<file path="src/rtl/mem_pkg.sv">
// Shared types for the memory stage: load/store opcodes, FSM states and
// opcode classification helpers.
package mem_pkg;

    typedef enum logic [3:0] {
        MEM_NONE = 4'd0,
        MEM_LB   = 4'd1,
        MEM_LBU  = 4'd2,
        MEM_LH   = 4'd3,
        MEM_LHU  = 4'd4,
        MEM_LW   = 4'd5,
        MEM_SB   = 4'd6,
        MEM_SH   = 4'd7,
        MEM_SW   = 4'd8
    } mem_op_e;

    typedef enum logic {
        ST_IDLE = 1'b0,
        ST_BUSY = 1'b1
    } mem_state_e;

    function automatic logic is_load(input mem_op_e op);
        return (op == MEM_LB) || (op == MEM_LBU) || (op == MEM_LH) ||
               (op == MEM_LHU) || (op == MEM_LW);
    endfunction

    function automatic logic is_store(input mem_op_e op);
        return (op == MEM_SB) || (op == MEM_SH) || (op == MEM_SW);
    endfunction

    // Halfword needs an even address, word needs a multiple of four.
    function automatic logic is_misaligned(input mem_op_e op, input logic [1:0] off);
        case (op)
            MEM_LH, MEM_LHU, MEM_SH: return off[0];
            MEM_LW, MEM_SW:          return (off != 2'b00);
            default:                 return 1'b0;
        endcase
    endfunction

endpackage

</file>
<file path="src/rtl/mem_if.sv">
// Single-outstanding data bus between the memory stage (master) and the
// data memory / bus fabric (slave).
// Handshake: the master raises dbus_req together with dbus_wr/addr/be/wdata
// and holds all of them stable until the cycle in which the slave asserts
// dbus_ack; that cycle completes the access (dbus_rdata is valid with ack for
// loads) and dbus_req drops at the following edge. Ack without req is ignored.
interface mem_if;
    logic        dbus_req;
    logic        dbus_wr;
    logic [31:0] dbus_addr;
    logic [3:0]  dbus_be;
    logic [31:0] dbus_wdata;
    logic [31:0] dbus_rdata;
    logic        dbus_ack;

    modport master (
        output dbus_req, dbus_wr, dbus_addr, dbus_be, dbus_wdata,
        input  dbus_rdata, dbus_ack
    );

    modport slave (
        input  dbus_req, dbus_wr, dbus_addr, dbus_be, dbus_wdata,
        output dbus_rdata, dbus_ack
    );
endinterface

</file>
<file path="src/rtl/mem_lane.sv">
// Little-endian lane steering: byte enables and store-data replication for
// the outgoing access, byte/half extraction and sign/zero extension for the
// returned load word. Purely combinational.
module mem_lane
    import mem_pkg::*;
(
    input  mem_op_e     i_op,
    input  logic [1:0]  i_off,
    input  logic [31:0] i_store_data,
    input  logic [31:0] i_rdata,
    output logic [3:0]  o_be,
    output logic [31:0] o_wdata,
    output logic [31:0] o_load_data
);
    logic [7:0]  w_byte;
    logic [15:0] w_half;

    // Pick the addressed byte lane and halfword lane out of the read word.
    always_comb begin
        w_byte = i_rdata[7:0];
        case (i_off)
            2'd1:    w_byte = i_rdata[15:8];
            2'd2:    w_byte = i_rdata[23:16];
            2'd3:    w_byte = i_rdata[31:24];
            default: w_byte = i_rdata[7:0];
        endcase
        w_half = i_off[1] ? i_rdata[31:16] : i_rdata[15:0];
    end

    // Size-dependent enables, replication and extension; low bits below the
    // access size are ignored, which aligns misaligned accesses down.
    always_comb begin
        o_be        = 4'b0000;
        o_wdata     = i_store_data;
        o_load_data = i_rdata;
        case (i_op)
            MEM_LB: begin
                o_be        = 4'b0001 << i_off;
                o_load_data = {{24{w_byte[7]}}, w_byte};
            end
            MEM_LBU: begin
                o_be        = 4'b0001 << i_off;
                o_load_data = {24'd0, w_byte};
            end
            MEM_LH: begin
                o_be        = i_off[1] ? 4'b1100 : 4'b0011;
                o_load_data = {{16{w_half[15]}}, w_half};
            end
            MEM_LHU: begin
                o_be        = i_off[1] ? 4'b1100 : 4'b0011;
                o_load_data = {16'd0, w_half};
            end
            MEM_LW: begin
                o_be = 4'b1111;
            end
            MEM_SB: begin
                o_be    = 4'b0001 << i_off;
                o_wdata = {4{i_store_data[7:0]}};
            end
            MEM_SH: begin
                o_be    = i_off[1] ? 4'b1100 : 4'b0011;
                o_wdata = {2{i_store_data[15:0]}};
            end
            MEM_SW: begin
                o_be = 4'b1111;
            end
            default: begin
                o_be = 4'b0000;
            end
        endcase
    end
endmodule

</file>
<file path="src/rtl/mem_stage.sv">
// MIPS-style memory stage. Non-memory ops pass straight through to the mem_*
// registers (which also feed forwarding back to EX). Loads and stores issue
// one access on the data bus and hold the pipeline via stall_req until ack or
// until ACK_TIMEOUT BUSY cycles elapse (bus_err pulse, instruction dropped).
// Optional build macro: MEM_ALIGN_CHECK_EN -- misaligned half/word accesses
// are rejected with an addr_err pulse instead of being aligned down.
module mem_stage
    import mem_pkg::*;
#(
    parameter int ACK_TIMEOUT = 16,
    parameter int TO_W        = 5
) (
    input  logic        clk,
    input  logic        reset,
    input  logic        ex_we,
    input  logic [4:0]  ex_waddr,
    input  logic [31:0] ex_wdata,
    input  logic        ex_whilo,
    input  logic [31:0] ex_hi,
    input  logic [31:0] ex_lo,
    input  logic [3:0]  ex_mem_op,
    input  logic [31:0] ex_mem_addr,
    input  logic [31:0] ex_store_data,
    output logic        mem_we,
    output logic [4:0]  mem_waddr,
    output logic [31:0] mem_wdata,
    output logic        mem_whilo,
    output logic [31:0] mem_hi,
    output logic [31:0] mem_lo,
    output logic        stall_req,
    output logic        bus_err,
`ifdef MEM_ALIGN_CHECK_EN
    output logic        addr_err,
`endif
    output mem_state_e  o_dbg_state,
    mem_if.master       dbus
);
    mem_state_e    r_state;
    logic [TO_W-1:0] r_cnt;
    mem_op_e       r_op;
    logic [1:0]    r_off;
    logic          r_we;
    logic [4:0]    r_waddr;
    logic          r_mem_we, r_mem_whilo, r_bus_err;
    logic [4:0]    r_mem_waddr;
    logic [31:0]   r_mem_wdata, r_mem_hi, r_mem_lo;
    logic          r_req, r_wr;
    logic [31:0]   r_addr, r_wdata;
    logic [3:0]    r_be;
`ifdef MEM_ALIGN_CHECK_EN
    logic          r_addr_err;
`endif

    mem_op_e       w_ex_op, w_lane_op;
    logic [1:0]    w_lane_off;
    logic          w_is_mem, w_misalign, w_timeout;
    logic [3:0]    w_be;
    logic [31:0]   w_wdata, w_load_data;

    assign w_ex_op   = mem_op_e'(ex_mem_op);
    assign w_is_mem  = is_load(w_ex_op) || is_store(w_ex_op);
    assign w_timeout = (r_state == ST_BUSY) && !dbus.dbus_ack &&
                       (r_cnt == TO_W'(ACK_TIMEOUT - 1));
`ifdef MEM_ALIGN_CHECK_EN
    assign w_misalign = w_is_mem && is_misaligned(w_ex_op, ex_mem_addr[1:0]);
`else
    assign w_misalign = 1'b0;
`endif

    // One lane steerer: fed from EX while issuing, from the latched access
    // while waiting for the load data.
    assign w_lane_op  = (r_state == ST_BUSY) ? r_op : w_ex_op;
    assign w_lane_off = (r_state == ST_BUSY) ? r_off : ex_mem_addr[1:0];

    mem_lane u_lane (
        .i_op         (w_lane_op),
        .i_off        (w_lane_off),
        .i_store_data (ex_store_data),
        .i_rdata      (dbus.dbus_rdata),
        .o_be         (w_be),
        .o_wdata      (w_wdata),
        .o_load_data  (w_load_data)
    );

    // Freeze upstream while an access is being issued or is still unacked;
    // the ack cycle and the timeout cycle release it.
    always_comb begin
        stall_req = 1'b0;
        if (r_state == ST_IDLE) begin
            stall_req = w_is_mem && !w_misalign;
        end else begin
            stall_req = !dbus.dbus_ack && !w_timeout;
        end
    end

    // Pipeline register plus bus FSM: pass-through, issue, ack or timeout.
    always_ff @(posedge clk) begin
        if (reset) begin
            r_state     <= ST_IDLE;
            r_cnt       <= '0;
            r_op        <= MEM_NONE;
            r_off       <= 2'b00;
            r_we        <= 1'b0;
            r_waddr     <= 5'd0;
            r_mem_we    <= 1'b0;
            r_mem_waddr <= 5'd0;
            r_mem_wdata <= 32'd0;
            r_mem_whilo <= 1'b0;
            r_mem_hi    <= 32'd0;
            r_mem_lo    <= 32'd0;
            r_bus_err   <= 1'b0;
            r_req       <= 1'b0;
            r_wr        <= 1'b0;
            r_addr      <= 32'd0;
            r_be        <= 4'd0;
            r_wdata     <= 32'd0;
`ifdef MEM_ALIGN_CHECK_EN
            r_addr_err  <= 1'b0;
`endif
        end else begin
            r_bus_err <= 1'b0;
`ifdef MEM_ALIGN_CHECK_EN
            r_addr_err <= 1'b0;
`endif
            case (r_state)
                ST_IDLE: begin
                    if (w_is_mem) begin
                        // Memory ops leave a bubble until their result is ready.
                        r_mem_we    <= 1'b0;
                        r_mem_whilo <= 1'b0;
                        if (w_misalign) begin
`ifdef MEM_ALIGN_CHECK_EN
                            r_addr_err <= 1'b1;
`endif
                        end else begin
                            r_state <= ST_BUSY;
                            r_cnt   <= '0;
                            r_op    <= w_ex_op;
                            r_off   <= ex_mem_addr[1:0];
                            r_we    <= ex_we;
                            r_waddr <= ex_waddr;
                            r_req   <= 1'b1;
                            r_wr    <= is_store(w_ex_op);
                            r_addr  <= {ex_mem_addr[31:2], 2'b00};
                            r_be    <= w_be;
                            r_wdata <= w_wdata;
                        end
                    end else begin
                        r_mem_we    <= ex_we;
                        r_mem_waddr <= ex_waddr;
                        r_mem_wdata <= ex_wdata;
                        r_mem_whilo <= ex_whilo;
                        r_mem_hi    <= ex_hi;
                        r_mem_lo    <= ex_lo;
                    end
                end
                ST_BUSY: begin
                    if (dbus.dbus_ack) begin
                        r_state <= ST_IDLE;
                        r_req   <= 1'b0;
                        if (is_load(r_op)) begin
                            r_mem_we    <= r_we;
                            r_mem_waddr <= r_waddr;
                            r_mem_wdata <= w_load_data;
                        end else begin
                            r_mem_we <= 1'b0;
                        end
                    end else if (w_timeout) begin
                        r_state   <= ST_IDLE;
                        r_req     <= 1'b0;
                        r_bus_err <= 1'b1;
                        r_mem_we  <= 1'b0;
                    end else begin
                        r_cnt <= r_cnt + TO_W'(1);
                    end
                end
            endcase
        end
    end

    assign mem_we          = r_mem_we;
    assign mem_waddr       = r_mem_waddr;
    assign mem_wdata       = r_mem_wdata;
    assign mem_whilo       = r_mem_whilo;
    assign mem_hi          = r_mem_hi;
    assign mem_lo          = r_mem_lo;
    assign bus_err         = r_bus_err;
    assign o_dbg_state     = r_state;
    assign dbus.dbus_req   = r_req;
    assign dbus.dbus_wr    = r_wr;
    assign dbus.dbus_addr  = r_addr;
    assign dbus.dbus_be    = r_be;
    assign dbus.dbus_wdata = r_wdata;
`ifdef MEM_ALIGN_CHECK_EN
    assign addr_err        = r_addr_err;
`endif
endmodule

</file>
<file path="src/flat_wrapper.sv">
// flat-port wrapper written by rule: the top's interface ports become plain ports
module mem_stage_flat import mem_pkg::*;
#(
    parameter int ACK_TIMEOUT = 16,
    parameter int TO_W        = 5
)
  (clk, reset, ex_we, ex_waddr, ex_wdata, ex_whilo, ex_hi, ex_lo, ex_mem_op, ex_mem_addr, ex_store_data, mem_we, mem_waddr, mem_wdata, mem_whilo, mem_hi, mem_lo, stall_req, bus_err, o_dbg_state, dbus_dbus_req, dbus_dbus_wr, dbus_dbus_addr, dbus_dbus_be, dbus_dbus_wdata, dbus_dbus_rdata, dbus_dbus_ack);
  mem_if dbus_i ();
  input  logic clk;
  input  logic reset;
  input  logic ex_we;
  input  logic [4:0] ex_waddr;
  input  logic [31:0] ex_wdata;
  input  logic ex_whilo;
  input  logic [31:0] ex_hi;
  input  logic [31:0] ex_lo;
  input  logic [3:0] ex_mem_op;
  input  logic [31:0] ex_mem_addr;
  input  logic [31:0] ex_store_data;
  output logic mem_we;
  output logic [4:0] mem_waddr;
  output logic [31:0] mem_wdata;
  output logic mem_whilo;
  output logic [31:0] mem_hi;
  output logic [31:0] mem_lo;
  output logic stall_req;
  output logic bus_err;
  output mem_state_e o_dbg_state;
  output wire logic [$bits(dbus_i.dbus_req)-1:0] dbus_dbus_req;
  output wire logic [$bits(dbus_i.dbus_wr)-1:0] dbus_dbus_wr;
  output wire logic [$bits(dbus_i.dbus_addr)-1:0] dbus_dbus_addr;
  output wire logic [$bits(dbus_i.dbus_be)-1:0] dbus_dbus_be;
  output wire logic [$bits(dbus_i.dbus_wdata)-1:0] dbus_dbus_wdata;
  input wire logic [$bits(dbus_i.dbus_rdata)-1:0] dbus_dbus_rdata;
  input wire logic [$bits(dbus_i.dbus_ack)-1:0] dbus_dbus_ack;
  assign dbus_dbus_req = dbus_i.dbus_req;
  assign dbus_dbus_wr = dbus_i.dbus_wr;
  assign dbus_dbus_addr = dbus_i.dbus_addr;
  assign dbus_dbus_be = dbus_i.dbus_be;
  assign dbus_dbus_wdata = dbus_i.dbus_wdata;
  assign dbus_i.dbus_rdata = dbus_dbus_rdata;
  assign dbus_i.dbus_ack = dbus_dbus_ack;
  mem_stage #(.ACK_TIMEOUT(ACK_TIMEOUT), .TO_W(TO_W)) u_core (.clk(clk), .reset(reset), .ex_we(ex_we), .ex_waddr(ex_waddr), .ex_wdata(ex_wdata), .ex_whilo(ex_whilo), .ex_hi(ex_hi), .ex_lo(ex_lo), .ex_mem_op(ex_mem_op), .ex_mem_addr(ex_mem_addr), .ex_store_data(ex_store_data), .mem_we(mem_we), .mem_waddr(mem_waddr), .mem_wdata(mem_wdata), .mem_whilo(mem_whilo), .mem_hi(mem_hi), .mem_lo(mem_lo), .stall_req(stall_req), .bus_err(bus_err), .o_dbg_state(o_dbg_state), .dbus(dbus_i));
endmodule
</file>
<file path="config.mk">
export PLATFORM = asap7
export DESIGN_NAME = mem_stage_flat
export DESIGN_NICKNAME = d
export VERILOG_FILES = /design/src/rtl/mem_pkg.sv /design/src/rtl/mem_if.sv /design/src/rtl/mem_lane.sv /design/src/rtl/mem_stage.sv /design/src/flat_wrapper.sv
export SDC_FILE = /design/constraint.sdc
export NUM_CORES = 1
export LEC_CHECK = 0
export ABC_AREA = 0
export BUFFER_PORTS_ARGS = -buffer_cell BUFx2_ASAP7_75t_R
export CAP_MARGIN = 20
export CORE_MARGIN = 2
export CORE_UTILIZATION = 46
export CORNER = BC
export CTS_CLUSTER_SIZE = 12
export DETAILED_ROUTE_END_ITERATION = 7
export PLACE_DENSITY = 0.83
export SETUP_SLACK_MARGIN = 50.0
export SYNTH_ARGS = -nofsm -noshare
export SYNTH_HDL_FRONTEND = slang
export SYNTH_SLANG_ARGS = --single-unit
</file>
<file path="constraint.sdc">
# times in ps, capacitances in fF
create_clock -name clk -period 225 [get_ports clk]
set_input_delay 33.75 -clock clk [delete_from_list [all_inputs] [get_ports clk]]
set_output_delay 33.75 -clock clk [all_outputs]
set_load 2 [all_outputs]
</file>
==> impl_metrics.tcl, run 1 <==
set metrics [dict create \
    cp.arrival_ps 303 \
    portBuffers 379 \
    wl_um 5060 \
    max_freq_ghz 4.14 \
    hold_start "ex_hi[19]" \
    p_comb_share_pct 35.1 \
    power.share.clock_pct 27.2 \
    core-area_um2 282 \
    layout_setup_ws_ps -16.3 \
    diodes 0 \
    die_y_um 20.9 \
    cts_tree "built" \
    leakage_nw 128 \
    detail_route.iter0.violations 409 \
    path_common_cell "AO21x1" \
    wire_per_inst_um 2.68 \
    maxSlewViolCount 0 \
    cp_top_family "compound AO/OA/AOI/OAI gates" \
    cts_root_buf "BUFx4" \
    criticalPathCategory "register to register" \
    holdPathEnd "u_core.mem_hi[19]" \
    irDropWorstVdd_mv 8.07 \
    gr-usage-all-layers_pct 12.9 \
    dieArea_um2 438 \
    yosysSeqAreaShare_pct 42.0 \
    yosys.area.top_type_share_pct 42.0 \
    num_rows 62 \
    p_sw_mw 1.25 \
    internal_power_mw 2.75 \
    finalSetupViolCount 51 \
    maxCapViolCount 0 \
    mostFrequentLayoutCells "BUFx2, INVx1, DFFHQNx1" \
    cts_buffer_depth 2 \
    synth_top_area_cell "DFFHQNx1" \
    violations "negative setup slack" \
    syn_to_final_growth_pct 53.1 \
    end_kind "register" \
    htreeDepth 4 \
    clk_latency_ps 67 \
    worstSetupStartpointType "register" \
    grt_pass1_wl_um 7120 \
    vias 13921 \
    critical_path_required_ps 287 \
    switching_share_pct 31.2 \
    drt.antenna.violating_nets 0 \
    vias_per_cell 7.37 \
    nNetsFinal 1959 \
    reg2regPathDepth 9 \
    hold_viol_final 0 \
    powerDensity_nw_per_um2 19800 \
    fin_skew_ps 5.98 \
    gp_congestion 0.604 \
    synth.area.top_cells "DFFHQNx1, AO21x1, OA211x2" \
    whs_ps 2.78 \
    final_common_cell "BUFx2" \
    worst_pin_slew_ps 66.5 \
    min_period_ps 241 \
    grt_max_degree 52 \
    async_reset_ff_share_pct 0 \
    cts_buffers 17 \
    fin_crit_sh_pct 107 \
    ys_ff_latch 190 \
    slowest_stage "DFFHQNx2" \
    max_stage_delay_ps 46 \
    reg2reg_from "u_core.o_dbg_state" \
    grt_pass1_vias 12588 \
    rsz0062_at_grt "true" \
    start_util_pct 46.7 \
    drc 0 \
    clk_pin_slew_ps 15 \
    min_path_cells 3 \
    crit_buf_inv 3 \
    crit_fanout 8 \
    crit_chain "BUFx6f -> BUFx12f -> INVx8 -> AND2x4 -> AO21x1 -> OA33x2 -> AO221x2 -> AO21x1 -> AO32x1" \
    ioPinCount 382 \
    dp_hpwl_um 3210 \
    outcome "complete, but fails checks" \
    yosysUniqueCellTypes 36 \
    r2r_setup_slack_ps -16 \
    syn-cell-area_um2 132 \
    relSlewSlack_pct 79.2 \
    yosys_most_used_dff "DFFHQNx1" \
    cts.sinks 190 \
    avgSynthCellArea_um2 0.125 \
    grt_overflow_total 0 \
    reg2reg_to "u_core.mem_wdata[18]" \
    holdCritPathClass "primary input to register" \
    firstDrtPassIters 4 \
    crit_cells 9 \
    setup-tns-final_ps -414 \
    seq_power_share_pct 37.7 \
    yosysWarnings 1 \
    syn_inst 1054 \
    fin_util_pct 71.5 \
    die_x_um 20.9 \
    drive_gt1_share_pct 59.3 \
]
-- power by group through the flow --
stage	Sequential (mW)	Clock (mW)	Combinational (mW)
finish	1.51	1.09	1.40
global route	1.51	1.13	1.45
CTS	1.51	1.09	1.32
detailed placement	1.55	0	1.11
global placement	1.55	0	1.10
floorplan	1.54	0	0.779
-- Yosys cell counts, drive strengths merged, types with 2 or more instances --
cell / instances
AO22: 45
AO222: 6
AND2: 35
INV: 195
AOI21: 2
DFFHQN: 190
XOR2: 2
NAND2: 34
OA21: 59
BUF: 85
AND3: 28
AO21: 148
XNOR2: 2
AOI221: 4
OR3: 27
AO221: 18
OAI21: 2
NOR2: 11
AO32: 31
OR2: 8
AND4: 9
OA211: 104
AOI211: 3
-- state kept, by name (all words and copies together), names as in the netlist --
signal,count
u_core.r_off,2
u_core.dbus.dbus_wr,1
u_core.mem_hi,32
u_core.mem_we,1
u_core.dbus.dbus_be,4
u_core.dbus.dbus_wdata,32
u_core.r_we,1
u_core.o_dbg_state,1
u_core.r_cnt,5
u_core.mem_waddr,5
u_core.dbus.dbus_addr,30
u_core.r_op,4
u_core.dbus.dbus_req,1
u_core.mem_lo,32
u_core.mem_wdata,32
u_core.bus_err,1
u_core.r_waddr,5
u_core.mem_whilo,1
-- kinds of logic (layout without fill, tap and decap cells) --
logic type,count (synthesis),count (layout),share of synthesized area (%)
other cells,1,2,0.0332
simple gates,153,156,10.5
flops,190,190,42.0
buf+inv,280,987,11.4
compound gates,425,426,35.4
fa+ha+maj,1,1,0.0996
xor+xnor,4,4,0.487
-- through the flow --
step	area, um2	instances	power, mW	worst slack, ps
after floorplan	133	1055	2.32	2.71
after detailed placement	164	1539	2.65	-10.9
after global placement	164	1539	2.64	-7.94
after CTS	197	1859	3.91	-15.3
final	202	1890	4.00	-16.3
after global routing	202	1890	4.09	-23.4
-- how the worst max path moves through the flow --
stage | from | to | slack, ps
after floorplan | u_core.o_dbg_state | u_core.mem_wdata[21] | 3
after global placement | u_core.o_dbg_state | u_core.mem_wdata[30] | -8
after detailed placement | u_core.o_dbg_state | u_core.mem_wdata[24] | -11
after CTS | u_core.r_cnt[2] | stall_req | -15
after global routing | u_core.r_cnt[2] | stall_req | -23
final | u_core.o_dbg_state | u_core.mem_wdata[18] | -16
-- layout make-up --
class | instances | area (um2)
Inverter | 195 | 8.68
Sequential cell | 190 | 55.4
Clock buffer | 21 | 3.95
Fill cell | 1123 | 80.3
Timing Repair Buffer | 759 | 63.0
Clock inverter | 11 | 2.52
Timing Repair inverter | 1 | 0.146
Tie cell | 2 | 0.0875
Tap cell | 124 | 3.62
Multi-Input combinational cell | 587 | 64.3
-- worst register-to-register path: cells and delay by family, from the launching register on --
| kind | cells | stage delay, ps |
|---|---|---|
| AO/OA/AOI/OAI | 5 | 132 |
| buffers and inverters | 3 | 41 |
| AND/OR/NAND/NOR | 1 | 19 |
| flip-flops | 1 | 46 |
-- routing by layer --
metal,track usage [%],up-vias,wire length [um]
M4,5.04,315,753
M3,26.4,1467,2400
M1,-,5077,-
M6,0,0,0
M7,0,-,0
M5,5.22,2,355
M2,26.1,7060,1550
-- timing repair --
item                       in CTS  in global routing
pin swaps                      81                 67
setup endpoints to repair     184                141
setup buffers                  19                 16
hold buffers                  255                 10
resized for setup              97                 38
hold endpoints to repair      146                 10
cloned                         14                  5
Power figures use the tool's default switching activity.
==> run 2, diff against run 1 <==
--- a/config.mk
+++ b/config.mk
@@ -15,6 +15,7 @@
 export DETAILED_ROUTE_END_ITERATION = 7
 export PLACE_DENSITY = 0.83
 export SETUP_SLACK_MARGIN = 50.0
+export SKIP_LAST_GASP = 1
 export SYNTH_ARGS = -nofsm -noshare
 export SYNTH_HDL_FRONTEND = slang
 export SYNTH_SLANG_ARGS = --single-unit
==> run 2 against run 1 <==
Effect of this change: the run still ends with negative setup slack unresolved; clock power about the same; routed wire length increased by 1.5%; first-iteration DRC count decreased by 11%; critical endpoint unchanged; core utilization increased by 0.34 points; setup slack got worse by 0.75 ps; critical path depth unchanged.
==> impl_metrics.tcl, run 2 (synthesis results as in run 1) <==
set metrics [dict create \
    internal_power_mw 2.76 \
    dieArea_um2 438 \
    switching_share_pct 31.2 \
    gr-usage-all-layers_pct 12.8 \
    criticalPathCategory "register to register" \
    outcome "complete, but fails checks" \
    diodes 0 \
    cts_buffers 17 \
    maxCapViolCount 0 \
    wire_per_inst_um 2.70 \
    rsz0062_at_grt "true" \
    min_period_ps 242 \
    worst_pin_slew_ps 72.2 \
    crit_fanout 8 \
    clk_latency_ps 67 \
    violations "negative setup slack" \
    final_area_um2 203 \
    mostFrequentLayoutCells "BUFx2, INVx1, DFFHQNx1" \
    final_common_cell "BUFx2" \
    critical_path_required_ps 285 \
    finalSetupViolCount 56 \
    wl_um 5140 \
    grt_overflow_total 0 \
    irDropWorstVdd_mv 8.34 \
    worstSetupStartpointType "register" \
    fin_util_pct 71.9 \
    holdCritPathClass "primary input to register" \
    hold_viol_final 0 \
    cp.arrival_ps 303 \
    nNetsFinal 1972 \
    place_inst 1539 \
    detail_route.iter0.violations 365 \
    cts_buffer_depth 2 \
    fin_cells 1903 \
    reg2regPathDepth 9 \
    grt_pass1_vias 12613 \
    p_comb_share_pct 35.4 \
    portBuffers 379 \
    gp_congestion 0.604 \
    min_path_cells 4 \
    die_y_um 20.9 \
    hold_start "ex_wdata[14]" \
    grt_pass1_wl_um 7100 \
    maxSlewViolCount 0 \
    syn_to_final_growth_pct 53.8 \
    power.share.clock_pct 27.0 \
    place_ws_ps -10.9 \
    relSlewSlack_pct 77.4 \
    drive_gt1_share_pct 59.6 \
    grt_max_degree 52 \
    leakage_nw 129 \
    p_sw_mw 1.25 \
    clk_pin_slew_ps 16 \
    power_mw 4.02 \
    postPlaceCellArea_um2 164 \
    fin_crit_sh_pct 108 \
    critPathLaunch "u_core.o_dbg_state" \
    fin_skew_ps 5.98 \
    powerDensity_nw_per_um2 19800 \
    htreeDepth 4 \
    cts.sinks 190 \
    drc 0 \
    vias 14045 \
    start_util_pct 46.7 \
    end_kind "register" \
    dp_hpwl_um 3210 \
    vias_per_cell 7.38 \
    setup-tns-final_ps -492 \
    whs_ps 3.09 \
    core-area_um2 282 \
    die_x_um 20.9 \
    firstDrtPassIters 4 \
    seq_power_share_pct 37.6 \
    layout_setup_ws_ps -17.0 \
    num_rows 62 \
    cts_root_buf "BUFx4" \
    ioPinCount 382 \
    reg2reg_from "u_core.o_dbg_state" \
    max_freq_ghz 4.13 \
    cts_tree "built" \
    drt.antenna.violating_nets 0 \
]
run 2: cell count changes in the layout (fill, tap and decap cells not counted):
cell,change
BUFx3,+7
AND2x2,+6
AND2x4,-5
BUFx2,+3
BUFx6f,+3
BUFx4f,-1
run 2: layout make-up:
cell class	instances	area, um2
Multi-Input combinational cell	588	64.1
Fill cell	1150	79.3
Tap cell	124	3.62
Sequential cell	190	55.4
Clock buffer	21	3.95
Inverter	195	8.68
Tie cell	2	0.0875
Timing Repair Buffer	771	64.2
Clock inverter	11	2.52
Timing Repair inverter	1	0.146
run 2: worst paths after layout:
| path | to | slack (ps) |
|---|---|---|
| worst max-delay path | u_core.mem_wdata[18] | -17 |
| worst min-delay path | u_core.mem_wdata[14] | 3 |
| worst max register to register | u_core.mem_wdata[18] | -17 |
| worst min register to register | u_core.dbus.dbus_wr | 41 |
run 2: power groups by stage:
stage          Sequential, mW  Clock (mW)  Combinational (mW)
3_3_place_gp             1.55           0                1.10
2_1_floorplan            1.54           0               0.779
6_report                 1.51        1.09                1.42
5_1_grt                  1.51        1.13                1.46
3_5_place_dp             1.55           0                1.11
4_1_cts                  1.51        1.09                1.31
run 2: metal layers:
| metal | GRT usage [%] | wire length (um) | share of wire [%] | up-vias |
|---|---|---|---|---|
| M1 | - | - | - | 5104 |
| M4 | 5.03 | 714 | 14 | 303 |
| M5 | 5.26 | 342 | 6.7 | 2 |
| M2 | 26.2 | 1610 | 31 | 7243 |
| M6 | 0 | 0 | 0 | 0 |
| M7 | 0 | 0 | 0 | - |
| M3 | 26.1 | 2470 | 48 | 1393 |
run 2: repair_timing:
action                     4_1_cts  5_1_grt
setup buffers                   19       25
hold buffers                   255       13
gates resized for setup         87       47
setup endpoints to repair      184      148
pin swaps                       55       50
hold endpoints to repair       146       13
cloned                          14        6
run 2: critical path: stages, from the launching register on:
cell and delay, ps:
DFFHQNx2 47, BUFx6f 19, BUFx6f 13, BUFx6f 12, AND2x4 13, OA21x2 18, OA33x2 33, AO221x2 37
AO21x1 20, AO32x1 22
==> run 3, diff against run 2 <==
--- a/config.mk
+++ b/config.mk
@@ -9,11 +9,11 @@
 export BUFFER_PORTS_ARGS = -buffer_cell BUFx2_ASAP7_75t_R
 export CAP_MARGIN = 20
 export CORE_MARGIN = 2
-export CORE_UTILIZATION = 46
+export CORE_UTILIZATION = 55
 export CORNER = BC
 export CTS_CLUSTER_SIZE = 12
 export DETAILED_ROUTE_END_ITERATION = 7
-export PLACE_DENSITY = 0.83
+export PLACE_DENSITY = 0.92
 export SETUP_SLACK_MARGIN = 50.0
 export SKIP_LAST_GASP = 1
 export SYNTH_ARGS = -nofsm -noshare
==> constraint.sdc (replaced) <==
# times in ps, capacitances in fF
create_clock -name clk -period 303 [get_ports clk]
set_input_delay 45.45 -clock clk [delete_from_list [all_inputs] [get_ports clk]]
set_output_delay 45.45 -clock clk [all_outputs]
set_load 2 [all_outputs]
==> run 3 against run 2 <==
Effect of this change: the run now ends clean; clock power fell by 21%; die area down 13%; combinational power shrank 42%; worst hold slack better by 0.50 ps; cell area fell by 14%.
==> impl_metrics.tcl, run 3 (synthesis results as in run 1) <==
set metrics [dict create \
    dp_hpwl_um 3110 \
    num_rows 56 \
    path_common_cell "NOR2x1" \
    worstSetupStartpointType "register" \
    gr-usage-all-layers_pct 12.6 \
    whs_ps 3.59 \
    grt_max_degree 84 \
    max_freq_ghz 3.96 \
    crit_fanout 3 \
    detail_route.iter0.violations 457 \
    ioPinCount 382 \
    relSlewSlack_pct 32.3 \
    gp_congestion 0.595 \
    die_y_um 19.5 \
    setup-tns-final_ps 0 \
    cts_root_buf "BUFx4" \
    reg2reg_from "u_core.o_dbg_state" \
    final_common_cell "BUFx2" \
    clk_pin_slew_ps 14 \
    start_util_pct 56.6 \
    cts_tree "built" \
    syn_to_final_growth_pct 32.2 \
    cts_buffer_depth 2 \
    critPathLaunch "u_core.r_cnt[0]" \
    drt.antenna.violating_nets 0 \
    holdCritPathClass "primary input to register" \
    max_stage_delay_ps 43 \
    maxCapViolCount 0 \
    clk_latency_ps 63 \
    cts.sinks 190 \
    powerDensity_nw_per_um2 16100 \
    irDropWorstVdd_mv 6.30 \
    firstDrtPassIters 4 \
    vias_per_cell 7.63 \
    place_ws_ps 46.2 \
    grt_pass1_vias 11007 \
    portBuffers 379 \
    crit_chain "OR3x1 -> NOR2x1 -> AOI211x1 -> NOR2x1 -> INVx2 -> BUFx6f" \
    outcome "finished clean" \
    multi_input_area_um2 61.3 \
    wire_per_inst_um 2.64 \
    mostFrequentLayoutCells "BUFx2, INVx1, DFFHQNx1" \
    final.fill_count 1011 \
    htreeDepth 4 \
    cp.arrival_ps 207 \
    nNetsFinal 1705 \
    finalSetupViolCount 0 \
    wl_um 4290 \
    grt_overflow_total 0 \
    drive_gt1_share_pct 50.9 \
    dieArea_um2 379 \
    seq_area_um2 55.4 \
    hold_start "ex_hi[17]" \
    maxSlewViolCount 0 \
    fin_crit_sh_pct 83.2 \
    hold_viol_final 0 \
    critical_path_required_ps 258 \
    drc 0 \
    layout_setup_ws_ps 50.8 \
    diodes 0 \
    grt_pass1_wl_um 6150 \
    leakage_nw 103 \
    vias 12394 \
    criticalPathCategory "register to output port" \
    min_period_ps 252 \
    fin_skew_ps 4.71 \
    die_x_um 19.5 \
    rsz0062_at_grt "true" \
    core-area_um2 233 \
    cts_buffers 17 \
    end_kind "output port" \
    worst_pin_slew_ps 217 \
    slowest_stage "DFFHQNx2" \
]
-- run 3: cell types whose count changed in the layout (fill, tap and decap cells not counted), moves of 8 or more --
cell	previous run	this run
NAND2x1	24	32
BUFx3	62	29
AND2x2	19	31
BUFx12f	15	0
BUFx2	645	477
NAND2x2	11	2
AND2x4	17	4
BUFx6f	41	3
-- run 3: critical path, delay by kind of cell, from the launching register on --
family                 cells  cell delay, ps
AOI/OAI and AO/OA          1              19
buffers and inverters      2              22
DFF                        1              43
and+or+nand+nor            3              58
-- run 3: final timing paths --
check             cells past startpoint  slack, ps                   end
hold reg to reg                       1         41   u_core.dbus.dbus_wr
setup / recovery                      6         51             stall_req
hold / removal                        2          4     u_core.mem_hi[17]
setup reg to reg                      7         54  u_core.mem_wdata[19]
-- run 3: layout make-up --
type                    count  share of cell area, %
clock buffers              19                   2.25
clock inverters            13                   1.98
inverters                 195                   4.95
multi-input cells         583                   35.2
flip-flops and latches    190                   31.8
well taps                 112                   1.87
tie cells                   2                 0.0502
repair buffers            510                   21.9
-- run 3: per-stage QoR --
stage	utilization (%)	cells	total power, mW	area, um2
CTS	73.8	1590	2.78	172
global placement	68.2	1485	1.92	159
floorplan	-	1055	1.70	132
finish	74.9	1624	2.80	174
detailed placement	68.2	1485	1.92	159
global route	74.9	1624	2.86	174
-- run 3: report_power, final --
part	internal [mW]	switching (mW)	leakage, nW
sequential	1.08	0.0372	30.8
combinational	0.418	0.407	66.8
clock	0.413	0.444	5.35
total	1.91	0.888	103
-- run 3: repair_timing --
action,CTS,global route
setup buffers,7,1
gates cloned,0,0
setup endpoints to repair,6,5
pin swaps,4,2
hold buffers,66,33
hold endpoints to repair,66,33
resized for setup,5,2
-- run 3: layer usage --
metal / routed length, um / up-vias / track usage (%)
M6: 6 / 0 / 0.571
M7: 0 / - / 0
M2: 1310 / 6362 / 25.1
M4: 654 / 234 / 5.63
M3: 1980 / 1232 / 24.2
M5: 341 / 4 / 6.43
M1: - / 4562 / -
